**src/rtl/skeeball_display.sv**
```systemverilog
// Two-digit multiplexed seven-segment driver for the skeeball cabinet.
// Shows the live score, flashes the final score, and tracks the session high score.
module skeeball_display #(
  parameter int SCAN_DIV    = 1000,
  parameter int FLASH_DIV   = 25000,
  parameter int FLASH_COUNT = 3
) (
  input  logic       clk,
  input  logic       rst_n,
  input  logic       playstate,
  input  logic [7:0] score,
  output logic [6:0] seg,
  output logic [1:0] an,
  output logic [7:0] high_score,
  output logic       new_high
);

  localparam int SCAN_W  = $clog2(SCAN_DIV);
  localparam int FLASH_W = $clog2(FLASH_DIV);
  localparam int PHASE_N = 2 * FLASH_COUNT;
  localparam int PHASE_W = $clog2(PHASE_N);

  typedef enum logic [1:0] {IDLE, PLAY, FLASH} state_t;

  state_t             state_q, state_d;
  logic [SCAN_W-1:0]  scan_cnt;
  logic               sel;          // 0 = ones slot, 1 = tens slot
  logic [FLASH_W-1:0] flash_cnt;
  logic [PHASE_W-1:0] phase_cnt;
  logic [7:0]         final_score;
  logic               game_end;
  logic               flash_done;
  logic               enter_play;
  logic [7:0]         disp;
  logic [3:0]         nib;
  logic [6:0]         seg_d;
  logic [1:0]         an_d;

  function automatic logic [6:0] decode(input logic [3:0] n);
    case (n)
      4'd0: decode = 7'b1111110;
      4'd1: decode = 7'b0110000;
      4'd2: decode = 7'b1101101;
      4'd3: decode = 7'b1111001;
      4'd4: decode = 7'b0110011;
      4'd5: decode = 7'b1011011;
      4'd6: decode = 7'b1011111;
      4'd7: decode = 7'b1110000;
      4'd8: decode = 7'b1111111;
      4'd9: decode = 7'b1111011;
      default: decode = 7'b0000001;
    endcase
  endfunction

  assign game_end   = (state_q == PLAY) && !playstate;
  assign enter_play = (state_q != PLAY) && playstate;
  assign flash_done = (state_q == FLASH)
                   && (flash_cnt == FLASH_W'(FLASH_DIV - 1))
                   && (phase_cnt == PHASE_W'(PHASE_N - 1));

  // NOTE: every combinational output gets a default first so no path leaves it unassigned (no latch).
  always_comb begin
    state_d = state_q;
    case (state_q)
      IDLE:    if (playstate) state_d = PLAY;
      PLAY:    if (!playstate) state_d = FLASH;
      FLASH:   if (playstate) state_d = PLAY;
               else if (flash_done) state_d = IDLE;
      default: state_d = IDLE;
    endcase
  end

  always_comb begin
    disp = high_score;
    case (state_q)
      PLAY:    disp = score;
      FLASH:   disp = final_score;
      default: disp = high_score;
    endcase
    nib   = sel ? disp[7:4] : disp[3:0];
    seg_d = decode(nib);
    an_d  = sel ? 2'b10 : 2'b01;
    // Blank a leading zero but keep the anode pulsing for even brightness.
    if (sel && (disp[7:4] == 4'd0)) seg_d = 7'b0000000;
    if ((state_q == FLASH) && phase_cnt[0]) begin
      seg_d = 7'b0000000;
      an_d  = 2'b00;
    end
  end

  // NOTE: sequential state uses non-blocking assignments so every register samples pre-edge values.
  always_ff @(posedge clk or negedge rst_n) begin
    if (!rst_n) begin
      state_q     <= IDLE;
      scan_cnt    <= '0;
      sel         <= 1'b0;
      flash_cnt   <= '0;
      phase_cnt   <= '0;
      final_score <= 8'h00;
      high_score  <= 8'h00;
      new_high    <= 1'b0;
      seg         <= 7'b0000000;
      an          <= 2'b00;
    end else begin
      state_q <= state_d;
      seg     <= seg_d;
      an      <= an_d;

      if (scan_cnt == SCAN_W'(SCAN_DIV - 1)) begin
        scan_cnt <= '0;
        sel      <= ~sel;
      end else begin
        scan_cnt <= scan_cnt + SCAN_W'(1);
      end

      if (game_end) begin
        flash_cnt <= '0;
        phase_cnt <= '0;
      end else if (state_q == FLASH) begin
        if (flash_cnt == FLASH_W'(FLASH_DIV - 1)) begin
          flash_cnt <= '0;
          phase_cnt <= phase_cnt + PHASE_W'(1);
        end else begin
          flash_cnt <= flash_cnt + FLASH_W'(1);
        end
      end

      if (game_end) begin
        final_score <= score;
        if (score > high_score) begin
          high_score <= score;
          new_high   <= 1'b1;
        end
      end else if (enter_play) begin
        new_high <= 1'b0;
      end
    end
  end

endmodule
```
**config.mk**
```make
export PLATFORM = ihp-sg13g2
export DESIGN_NAME = skeeball_display
export DESIGN_NICKNAME = d
export VERILOG_FILES = /design/src/rtl/skeeball_display.sv
export SDC_FILE = /design/constraint.sdc
export NUM_CORES = 1
export LEC_CHECK = 0
export ABC_AREA = 1
export BUFFER_PORTS_ARGS = -buffer_cell sg13g2_buf_2
export CAP_MARGIN = 25
export CORE_MARGIN = 20
export CORE_UTILIZATION = 25
export DETAILED_ROUTE_END_ITERATION = 8
export PLACE_DENSITY = 0.44
export SLEW_MARGIN = 20
export SYNTH_ARGS = -nofsm -noshare
export SYNTH_HDL_FRONTEND = slang
export SYNTH_SLANG_ARGS = --single-unit
```
**constraint.sdc**
```tcl
create_clock -name clk -period 1.4 [get_ports clk]
set_input_delay 0.07 -clock clk [delete_from_list [all_inputs] [get_ports clk]]
set_output_delay 0.07 -clock clk [all_outputs]
set_load 0.005 [all_outputs]
```
======== Yosys cells after proc, flatten, opt, wreduce, memory -nomap -nowiden ========
Memories as Yosys holds them, arrays and structs flattened.
Index checks and enable logic that the tools add are counted.
word-level totals
  bits in registers ....................... 57
  ROM bits ................................ 112
  input bits .............................. 11
  output and inout port bits .............. 18
  logic and storage cells ................. 63
  memories kept ........................... 1
cells by class
  add/subtract/negate cells ............... 3
  $lt $le $gt $ge ......................... 1
  eq/ne operators ......................... 10
  mux-type cells .......................... 21
  bitwise gates (word level) .............. 1
  reduce and logical (&&, ||, !) cells .... 16
memories
  name              words  bits a word  read ports  clocked after Yosys merged registers in  wr ports  RTL line  RTL
  (name not given)  16     7            1           0                                        0         40        case (n)
operators by type and width
  operator                                               count
  2-to-1 mux 15 bit                                      3
  one-hot mux 8 bit (2 select lines)                     1
  adder 15 x 1 -> 15 bit, second input constant          1
  == test 15 bit, second input constant                  1
  2-to-1 mux 7 bit                                       2
  2-to-1 mux 2 bit                                       6
  adder 10 x 1 -> 10 bit, second input constant          1
  == test 10 bit, second input constant                  1
  2-to-1 mux 10 bit                                      1
  2-to-1 mux 3 bit                                       3
  greater-than comparator 8 bit                          1
  logical AND 1 bit                                      6
  one-hot mux 2 bit (3 select lines)                     1
  AND reduction 2 bit                                    3
  nonzero test 2 bit                                     3
  logical NOT 4 bit                                      1
  2-to-1 mux 4 bit                                       1
  inequality test 2 x 1 -> 1 bit, second input constant  2
  inequality test 2 bit, second input constant           2
  adder 3 x 1 -> 3 bit, second input constant            1
  == test 3 bit, second input constant                   1
  2-to-1 mux 1 bit                                       3
  inequality test 3 bit, second input constant           1
  AND reduction 3 bit                                    1
  other kinds (5)                                        5

======== Logic depth before layout (Yosys ltp) ========
Gate-level depths: netlist of run 1.
  depth in word-level cells ............... 6
  mapped depth ............................ 11
  depth with buffers taken out ............ 11

======== Least setup slack after synthesis of run 1 ========
Ideal clock, no wire load.
  path type ............................... register to register
  start ................................... register state_q[1]
  end ..................................... register flash_cnt[12]
  setup time .............................. 0.119 ns
  arrival ................................. 1.022 ns
  required time ........................... 1.281 ns
  slack ................................... 0.259 ns
  stages on the path, launching flop included .. 9
  path buffers ............................ 1
  clock period less this slack ............ 1.141 ns
  path through ............................ dfrbpq_1 inv_4 nor2_2 buf_8 nand4_1 nor3_2 nand3_1 nand2_1 nor2b_2
between the ends
  longest elaborated chain between the ends .. 3
  elaborated cells on any way between the ends .. 5
  classes of those cells .................. 2 x eq/ne; 1 x mux; 2 x reduce/logical
ends and longest elaborated chain
  what                                                            RTL line  RTL
  start, declared                                                 25        state_t state_q, state_d;
  start signal, assigned                                          105       state_q <= state_d;
  == test 2 x 1 -> 1 bit                                          55        assign game_end = (state_q == PLAY) && !playstate;
  logical AND 1 bit                                               55
  2-to-1 mux 15 bit / nonzero test 2 bit (equally long branches)  -
  end signal, assigned                                            124       flash_cnt <= flash_cnt + FLASH_W'(1);
  end, declared                                                   28        logic [FLASH_W-1:0] flash_cnt;
Several ways; a longest one is shown, not always the timed one.
A chain may end at the register's enable or synchronous reset.

======== Final worst setup path of run 1 ========
  start ................................... register state_q[0]
  end ..................................... register seg[6]
between the ends
  longest elaborated chain between the ends .. 6
  elaborated cells on any way between the ends .. 10
  classes of those cells .................. 2 x eq/ne; 4 x mux; 3 x reduce/logical; 1 x memory
ends and longest elaborated chain
  what                                                                  RTL line  RTL
  == test 2 bit / == test 2 x 1 -> 1 bit (equally long branches)        75, 85
  one-hot mux 8 bit (2 select lines)                                    75        case (state_q)
  2-to-1 mux 4 bit / logical NOT 4 bit (equally long branches)          80, 84
  memory read (16 x 7 bit) / logical AND 1 bit (equally long branches)  -
  2-to-1 mux 7 bit                                                      84        if (sel && (disp[7:4] == 4'd0)) seg_d = 7'b0000000;
  2-to-1 mux 7 bit (*)                                                  85        if ((state_q == FLASH) && phase_cnt[0]) begin
  via seg_d[6]                                                          36        logic [6:0] seg_d;
  end signal, assigned                                                  106       seg <= seg_d;
  end, declared                                                         12        output logic [6:0] seg,
The timed path passes the listed nets; every way through them passes the cells marked *.

==> flow_summary.ini, run 1 <==
[floorplanning]
die_width_um = 186
initial_core_util = 0.262
num_rows = 37
io_pins = 29
die_area_sq_um = 34700
die_y_um = 186
core_region_area_sq_um = 20400
nWellTaps = 0

[critical_path]
worst_path_max_delay_cell = dfrbpq_1
crit_required_ns = 1.58
worst-path-max-fanout = 8
crit_chain = nand2_2 > inv_2 > nor2_2 > nand2_1 > nand3_1 > o21ai_1 > nand2_1 > xnor2_1 > nor2b_1
cpMostUsedCell = nand2_1
rr_worst_depth = 9
worst-setup-path-type = register to register
worstPathArrival_ns = 1.44
cp-start-kind = register
cpPeakStageDelay_ns = 0.22
cp-end-kind = register

[clock_tree]
cts_root_buf = buf_8
insertion_delay_ns = 0.30
clk_pin_slew_worst_paths_ns = 0.03
cts_sinks = 57
cts_buffers = 17
clock_path_buffers = 2
tritoncts = built
h-tree-depth = 4

[drt]
wl_metal4_um = 233
wl_per_cell_um = 23.2
viasPerCell = 5.69
drc = 0
ant_nets = 0
wl_metal2_um = 5370
wl_um = 10500
drt_iter0_drc = 76
num_vias = 2574
dr.pass1.iters = 4
wl_metal3_um = 4880

[yosys]
synth_seq_cells = 57
postSynthAreaPerCell_sq_um = 14.5
synth_area_sq_um = 5340
synth_common_cells = nand2_1 (86), dfrbpq_1 (57), inv_1 (47)
synth_ff_type = dfrbpq_1
yosys_warnings = 1
synth_nets = 379
seq_area_frac_synth = 0.523
synth_most_common_cell = nand2_1
netlist_top_cells_area = dfrbpq_1 (52%), nand2_1 (12%), nor2_1 (5.6%)
synth_cell_types = 29
syn-instance-count = 368
synth_top_area_share = 0.523
synth.largest_area_cell = dfrbpq_1

[sta]
fin_crit_sh = 0.901
drv_slew = 0
worst_slack_ns = 0.138
slew_headroom = 0.897
drv_fanout = 1
skew_ns = 0.0132
tightestPinTransition_ns = 0.259
hold_viol_final = 0
setup_viol = 0
period_needed_ns = 1.26
tns_ns = 0
rsz0062_at_grt = false
max_freq_mhz = 792

[grt]
antenna_found_initial = 0
grt_pass1_wl_um = 17000
grt_max_degree = 17
gr-usage-all-layers = 0.0447
overflow = 0
grt_pass1_vias = 2709

[layout]
areaGrowthSynthToFinish_pct = 25.0
fin_area_sq_um = 6680
layout.cells.non_filler = 452
nets = 458
drive_above_1_share = 0.139
num_antenna_cells = 0

[placed_design]
portBuffers = 28
postPlaceCellArea_sq_um = 5740
place_inst = 418
gp_congestion = 0.492
dpl.hpwl_um = 8320
post-place-ws_ns = 0.144

[job]
maxCapViolCount = 0

[outcome]
status = complete, but fails checks
violations = max-fanout violations

[power]
power_density_nw_per_um2 = 888
peakVddDrop_mv = 6.60
total_power_w = 0.00593
leakagePower_nw = 895

[hold_path]
worstHoldPathType = input port to register
min_delay_path_depth = 3
timing repair:
item | 4_1_cts | 5_1_grt
setup buffers | 0 | 3
resized for setup | 0 | 2
endpoints found under the setup margin | 0 | 3
hold endpoints to repair | 9 | 0
hold buffers | 7 | 0
routing by layer:
metal	vias up	global-route usage	share of wire
Metal1	1407	-	-
Metal2	1129	0.108	0.51
Metal3	38	0.0743	0.47
Metal4	0	0	0.022
Metal5	-	0	0
critical path, delay by kind of cell, from the launching register on:
kind	cells	cell delay [ns]
AND/OR/NAND/NOR	6	0.54
buffers and inverters	1	0.11
AO/OA/AOI/OAI	1	0.16
XOR/XNOR	1	0.12
flip-flops	1	0.22
cell families (layout without fill, tap and decap cells):
logic type / after synthesis / after routing / synth area share
AND/OR/NAND/NOR: 201 / 201 / 0.309
flip-flops: 57 / 57 / 0.523
buffers and inverters: 53 / 137 / 0.0605
AO/OA/AOI/OAI: 51 / 51 / 0.0903
XOR/XNOR: 4 / 4 / 0.0109
multiplexers: 2 / 2 / 0.00679
registers in the layout (all words and copies together) (netlist names), 2 cells and up:
name	count
final_score	8
high_score	8
scan_cnt	10
phase_cnt	3
an	2
state_q	2
seg	7
flash_cnt	15
cell type report:
type	count	area, sq um
inverters	50	285
fillers	1361	13700
repair buffers	63	577
flip-flops and latches	57	2790
clock inverters	7	38.1
clock buffers	17	749
multi-input cells	258	2230
layout by cell type, fill, tap and decap left out:
cell type,synthesis,final
nand2_1,86,85
dfrbpq_1,57,57
inv_1,47,54
nor2_1,41,41
buf_2,0,31
buf_1,2,25
o21ai_1,24,24
a21oi_1,22,22
nand3_1,21,21
buf_16,0,16
nor3_1,13,13
nor2b_1,12,11
nand4_1,7,7
dlygate4sd3_1,0,7
nand2b_1,6,6
nand2_2,3,4
nor2_2,3,3
inv_4,2,2
a22oi_1,2,2
nand3b_1,2,2
xor2_1,2,2
xnor2_1,2,2
nor4_1,2,2
mux2_1,2,2
nor3_2,2,2
nor2b_2,1,2
a221oi_1,2,2
inv_2,1,1
and2_1,1,1
and3_1,1,1
a21oi_2,1,1
buf_8,1,1
path summary, 6_finish.rpt:
check	endpoint	from	slack (ns)
hold reg to reg	scan_cnt[2]$_DFF_PN0_	scan_cnt[2]$_DFF_PN0_	0.28
hold / removal	state_q[0]$_DFFE_PN0P_	playstate	0.007
max in group asynchronous	high_score[7]$_DFFE_PN0P_	rst_n	0.92
setup reg to reg	seg[6]$_DFF_PN0_	state_q[0]$_DFFE_PN0P_	0.14
setup / recovery	seg[6]$_DFF_PN0_	state_q[0]$_DFFE_PN0P_	0.14
min in group asynchronous	final_score[2]$_DFFE_PN0P_	rst_n	0.02
stage by stage:
stage                util  hold WS [ns]
floorplan               -         0.167
global placement    0.281         0.258
detailed placement  0.281         0.261
CTS                 0.326    0.00000738
global route        0.327        0.0170
finish              0.327       0.00725
power breakdown:
part	internal (W)	switching, W
combinational	0.000367	0.000453
sequential	0.00259	0.000160
clock	0.00172	0.000635
(Power assumes the default switching activity.)
==> inputs of run 2 (changes only) <==
CTS_BUF_LIST = sg13g2_buf_8   (was not set)
==> run 2 against run 1 <==
Against the previous run:
- the flow still finishes with violations (max-fanout violations)
- hold slack better by 0.021 ns
- sequential power is essentially flat
- sequential cell count is the same
- via count fell by 0.54%
- first-iteration DRC count is 22% higher
- clock power fell by 41%
- core utilization shrank 2.2 points
==> flow_summary.ini, run 2 (synthesized netlist as in run 1, its figures left out) <==
[sta]
tns_ns = 0
period_needed_ns = 1.27
hold_viol_final = 0
max_freq_mhz = 789
fin_crit_sh = 0.905
drv_fanout = 1
skew_ns = 0.00865
tightestPinTransition_ns = 0.259
setup_viol = 0
drv_slew = 0
worst_slack_ns = 0.133
slew_headroom = 0.897

[floorplanning]
die_width_um = 186
core_region_area_sq_um = 20400
nWellTaps = 0
initial_core_util = 0.262
die_y_um = 186
io_pins = 29
die_area_sq_um = 34700
num_rows = 37

[drt]
wl_metal2_um = 5280
wl_metal3_um = 4950
ant_nets = 0
viasPerCell = 5.74
drc = 0
wl_per_cell_um = 23.6
wl_metal4_um = 270
dr.pass1.iters = 4
num_vias = 2560
wl_um = 10500
drt_iter0_drc = 93

[job]
maxCapViolCount = 0

[clock_tree]
insertion_delay_ns = 0.23
cts_hold_buf = 0
tritoncts = built
clk_pin_slew_worst_paths_ns = 0.03
h-tree-depth = 4
cts_root_buf = buf_8
clock_path_buffers = 2
cts_sinks = 57
cts_buffers = 17

[power]
peakVddDrop_mv = 10.0
power_density_nw_per_um2 = 796
leakagePower_nw = 908

[layout]
areaGrowthSynthToFinish_pct = 16.6
reg.largest.list = flash_cnt: 15 flops, scan_cnt: 10 flops
nFillCells = 1400
num_antenna_cells = 0
final_cell_mix = nand2_1 (84), dfrbpq_1 (57), inv_1 (54)
multi_input_area_sq_um = 2240
layout.cells.non_filler = 446
top_register = flash_cnt
fin_area_sq_um = 6230
final_common_cell = nand2_1
largest_register_ffs = 15
nets = 452
seqCellArea_sq_um = 2790
drive_above_1_share = 0.143
fin_util = 0.305

[critical_path]
cp_num_cells = 9
cp-end-kind = register
worstPathArrival_ns = 1.37
worst-setup-path-type = register to register
worst_path_max_delay_cell = dfrbpq_1
cpPeakStageDelay_ns = 0.21
crit_required_ns = 1.51
crit_chain = inv_4 > nor2_2 > buf_1 > a21oi_1 > nand3_1 > nand2_1 > o21ai_1 > nor2b_1 > nor2_1
rr_startpoint = state_q[1]$_DFFE_PN0P_
path_buf_inv = 2
worst-path-max-fanout = 8
path_delay_family = simple AND/OR/NAND/NOR gates
cp-start-kind = register
startpoint = state_q[1]$_DFFE_PN0P_
rr_worst_depth = 9

[grt]
grt_max_degree = 17
grt_pass1_vias = 2713
gr-usage-all-layers = 0.0446
antenna_found_initial = 0
grt_pass1_wl_um = 17000
overflow = 0

[placed_design]
post-place-ws_ns = 0.144
gp_congestion = 0.492
postPlaceCellArea_sq_um = 5740
portBuffers = 28
place_inst = 418
dpl.hpwl_um = 8320

[hold_path]
hp-start = score[5]
min_delay_path_depth = 3
worstHoldPathType = input port to register

[outcome]
violations = max-fanout violations
status = complete, but fails checks
## run 2: through the flow
| step | total power, W | hold slack (ns) |
|---|---|---|
| after floorplan | 0.00320 | 0.167 |
| after global placement | 0.00360 | 0.258 |
| after detailed placement | 0.00360 | 0.261 |
| after CTS | 0.00501 | 0.0181 |
| after global routing | 0.00522 | 0.0149 |
| final | 0.00496 | 0.0280 |
## run 2: layout make-up
cell class	count	share of cell area
inverter	50	0.0463
multi-input combinational	258	0.359
clock buffer	17	0.0644
sequential	57	0.448
clock inverter	7	0.00612
timing repair buffer	57	0.0755
## run 2: final timing paths
check / end / slack, ns
setup / recovery: seg[1]$_DFF_PN0_ / 0.13
hold / removal: high_score[5]$_DFFE_PN0P_ / 0.03
setup reg to reg: seg[1]$_DFF_PN0_ / 0.13
hold reg to reg: scan_cnt[0]$_DFF_PN0_ / 0.28
max in group asynchronous: high_score[0]$_DFFE_PN0P_ / 0.85
min in group asynchronous: new_high$_DFFE_PN0P_ / 0.08
## run 2: where the power goes
part           switching (W)  total, W  internal [W]
sequential          0.000161   0.00275       0.00259
clock               0.000496   0.00139      0.000895
combinational       0.000454  0.000815      0.000361
## run 2: metal layers
metal   share of wire  up-vias  global-route usage
Metal5              0        -                   0
Metal4          0.026        0             0.00366
Metal3           0.47       32              0.0747
Metal2           0.50     1131               0.104
Metal1              -     1397                   -
## run 2: worst reg2reg max path, delay by kind of cell (launching register included)
family                 cells  stage delay, ns
buffers and inverters      2            0.19
and+or+nand+nor            5            0.50
AOI/OAI and AO/OA          2            0.24
DFF                        1            0.21
## run 2: what timing repair did
item / in CTS / in global routing
resized for setup: 0 / 4
endpoints found under the setup margin: 0 / 6
setup buffers: 0 / 4
==> inputs of run 3 (changes only) <==
BUFFER_PORTS_ARGS = not set   (was -buffer_cell sg13g2_buf_2)
DONT_BUFFER_PORTS = 1   (was not set)
GPL_TIMING_DRIVEN = 0   (was not set)
PLACE_DENSITY = 0.43   (was 0.44)
==> run 3 against run 2 <==
Against the previous run:
- the run still ends with max-fanout violations unresolved
- sequential share of layout area down 1.1 points
- first-iteration DRC count is 2.2% lower
- core utilization up 0.86 points
- global-route usage increased by 0.16 points
- sequential cell count is the same
- die area did not move
- via count is 2.2% higher
- combinational power decreased by 2%
- hold slack got worse by 0.023 ns
- critical endpoint is now seg[4]$_DFF_PN0_
==> flow_summary.ini, run 3 (synthesized netlist as in run 1, its figures left out) <==
[outcome]
status = complete, but fails checks
violations = max-fanout violations

[layout]
nets = 450
final_cell_mix = nand2_1 (80), inv_1 (54), dfrbpq_1 (54)
num_antenna_cells = 0
drive_above_1_share = 0.140
largest_register_ffs = 15
reg.largest.list = flash_cnt: 15 flops, scan_cnt: 10 flops
top_register = flash_cnt
seqCellArea_sq_um = 2800
nFillCells = 1374
final_common_cell = nand2_1
areaGrowthSynthToFinish_pct = 19.9
multi_input_area_sq_um = 2300

[job]
maxCapViolCount = 0

[critical_path]
crit_required_ns = 1.49
worst_path_max_delay_cell = dfrbpq_2
cpPeakStageDelay_ns = 0.20
worst-setup-path-type = register to register
cp-end-kind = register
worstPathArrival_ns = 1.40
cpMostUsedCell = nand2_1
rr_startpoint = state_q[1]$_DFFE_PN0P_
rr_worst_depth = 12
worst-path-max-fanout = 5
path_buf_inv = 3
startpoint = state_q[1]$_DFFE_PN0P_
cp_num_cells = 12
cp-start-kind = register
crit_chain = inv_4 > nor2_2 > nor2_2 > buf_2 > buf_1 > nand2_1 > nand3_1 > nand2_1 > nand2_2 > nand2_1 > nand2_2 > a21oi_1
path_delay_family = simple AND/OR/NAND/NOR gates

[grt]
overflow = 0
antenna_found_initial = 0
grt_max_degree = 22
grt_pass1_wl_um = 17300
gr-usage-all-layers = 0.0462
grt_pass1_vias = 2534

[sta]
rsz0062_at_grt = true
tightestPinTransition_ns = 0.270
max_freq_mhz = 763
setup_viol = 0
skew_ns = 0.00419
fin_crit_sh = 0.936
slew_headroom = 0.892
drv_fanout = 1
tns_ns = 0
hold_viol_final = 0
period_needed_ns = 1.31
drv_slew = 0

[floorplanning]
initial_core_util = 0.262
die_y_um = 186
io_pins = 29
die_area_sq_um = 34700
num_rows = 37
die_width_um = 186
core_region_area_sq_um = 20400
nWellTaps = 0

[drt]
wl_um = 11700
drc = 0
num_vias = 2617
ant_nets = 0
dr.pass1.iters = 4
viasPerCell = 5.89
wl_per_cell_um = 26.2
drt_iter0_drc = 91

[hold_path]
worstHoldPathType = input port to register
hp-start = playstate
min_delay_path_depth = 3

[clock_tree]
cts_buffers = 17
cts_sinks = 57
clk_pin_slew_worst_paths_ns = 0.03
clock_path_buffers = 2
h-tree-depth = 4
cts_root_buf = buf_8
insertion_delay_ns = 0.22
tritoncts = built

[power]
leakagePower_nw = 903
total_power_w = 0.00497
peakVddDrop_mv = 33.3
power_density_nw_per_um2 = 777

[placed_design]
portBuffers = 0
gp_congestion = 0.494
dpl.hpwl_um = 7700
## run 3: cell count changes in the layout (fill, tap and decap cells not counted), moves of 2 or more
| cell | before | now |
|---|---|---|
| buf_2 | 31 | 10 |
| dlygate4sd3_1 | 0 | 13 |
| nand2_1 | 84 | 80 |
| nand2_2 | 5 | 9 |
| nor2_1 | 41 | 37 |
| nor2_2 | 3 | 7 |
| dfrbpq_1 | 57 | 54 |
| dfrbpq_2 | 0 | 3 |
| a21oi_1 | 22 | 20 |
| a21oi_2 | 1 | 3 |
| buf_1 | 26 | 28 |
| buf_4 | 0 | 2 |
| buf_8 | 17 | 19 |
## run 3: final timing paths
kind / slack [ns] / endpoint
worst max register to register: 0.09 / seg[4]$_DFF_PN0_
worst max-delay path: 0.09 / seg[4]$_DFF_PN0_
worst min-delay path: 0.005 / state_q[1]$_DFFE_PN0P_
worst min register to register: 0.28 / scan_cnt[1]$_DFF_PN0_
max in group asynchronous: 0.49 / seg[2]$_DFF_PN0_
min in group asynchronous: 0.45 / seg[6]$_DFF_PN0_
## run 3: area by class of cell
class                   count  area share
inverters                  50      0.0451
repair buffers             52      0.0850
clock inverters             7     0.00595
plain buffers               3     0.00595
clock buffers              17      0.0626
multi-input cells         258       0.358
flip-flops and latches     57       0.437
## run 3: repair_timing
item | in CTS | in global routing
hold buffers | 13 | 0
gates resized for setup | 7 | 26
pin swaps | 6 | 11
setup buffers | 8 | 16
endpoints found under the hold margin | 37 | 0
endpoints found under the setup margin | 23 | 24
## run 3: layer usage
layer,up-vias,routed length [um],track usage
Metal1,1384,-,-
Metal2,1192,5890,0.111
Metal3,41,5530,0.0776
Metal4,0,232,0
Metal5,-,0,0
## run 3: power breakdown
part / switching, W / internal [W]
clock: 0.000515 / 0.000896
combinational: 0.000461 / 0.000335
sequential: 0.000173 / 0.00259
## run 3: stage by stage
stage / instances / utilization / instance area, sq um / setup WS, ns / hold slack (ns)
5_1_grt: 444 / 0.314 / 6400 / -0.0598 / 0.00787
2_1_floorplan: 368 / - / 5340 / 0.259 / 0.167
6_report: 444 / 0.314 / 6400 / 0.0902 / 0.00487
4_1_cts: 420 / 0.300 / 6120 / 0.00143 / 0.00717
3_5_place_dp: 375 / 0.264 / 5390 / -0.341 / 0.183
3_3_place_gp: 368 / 0.262 / 5340 / -0.0706 / 0.177
## run 3: worst min-delay path, stage by stage
cell and delay (ns):
nor2_1 0.03, o21ai_1 0.05, nand2_1 0.04
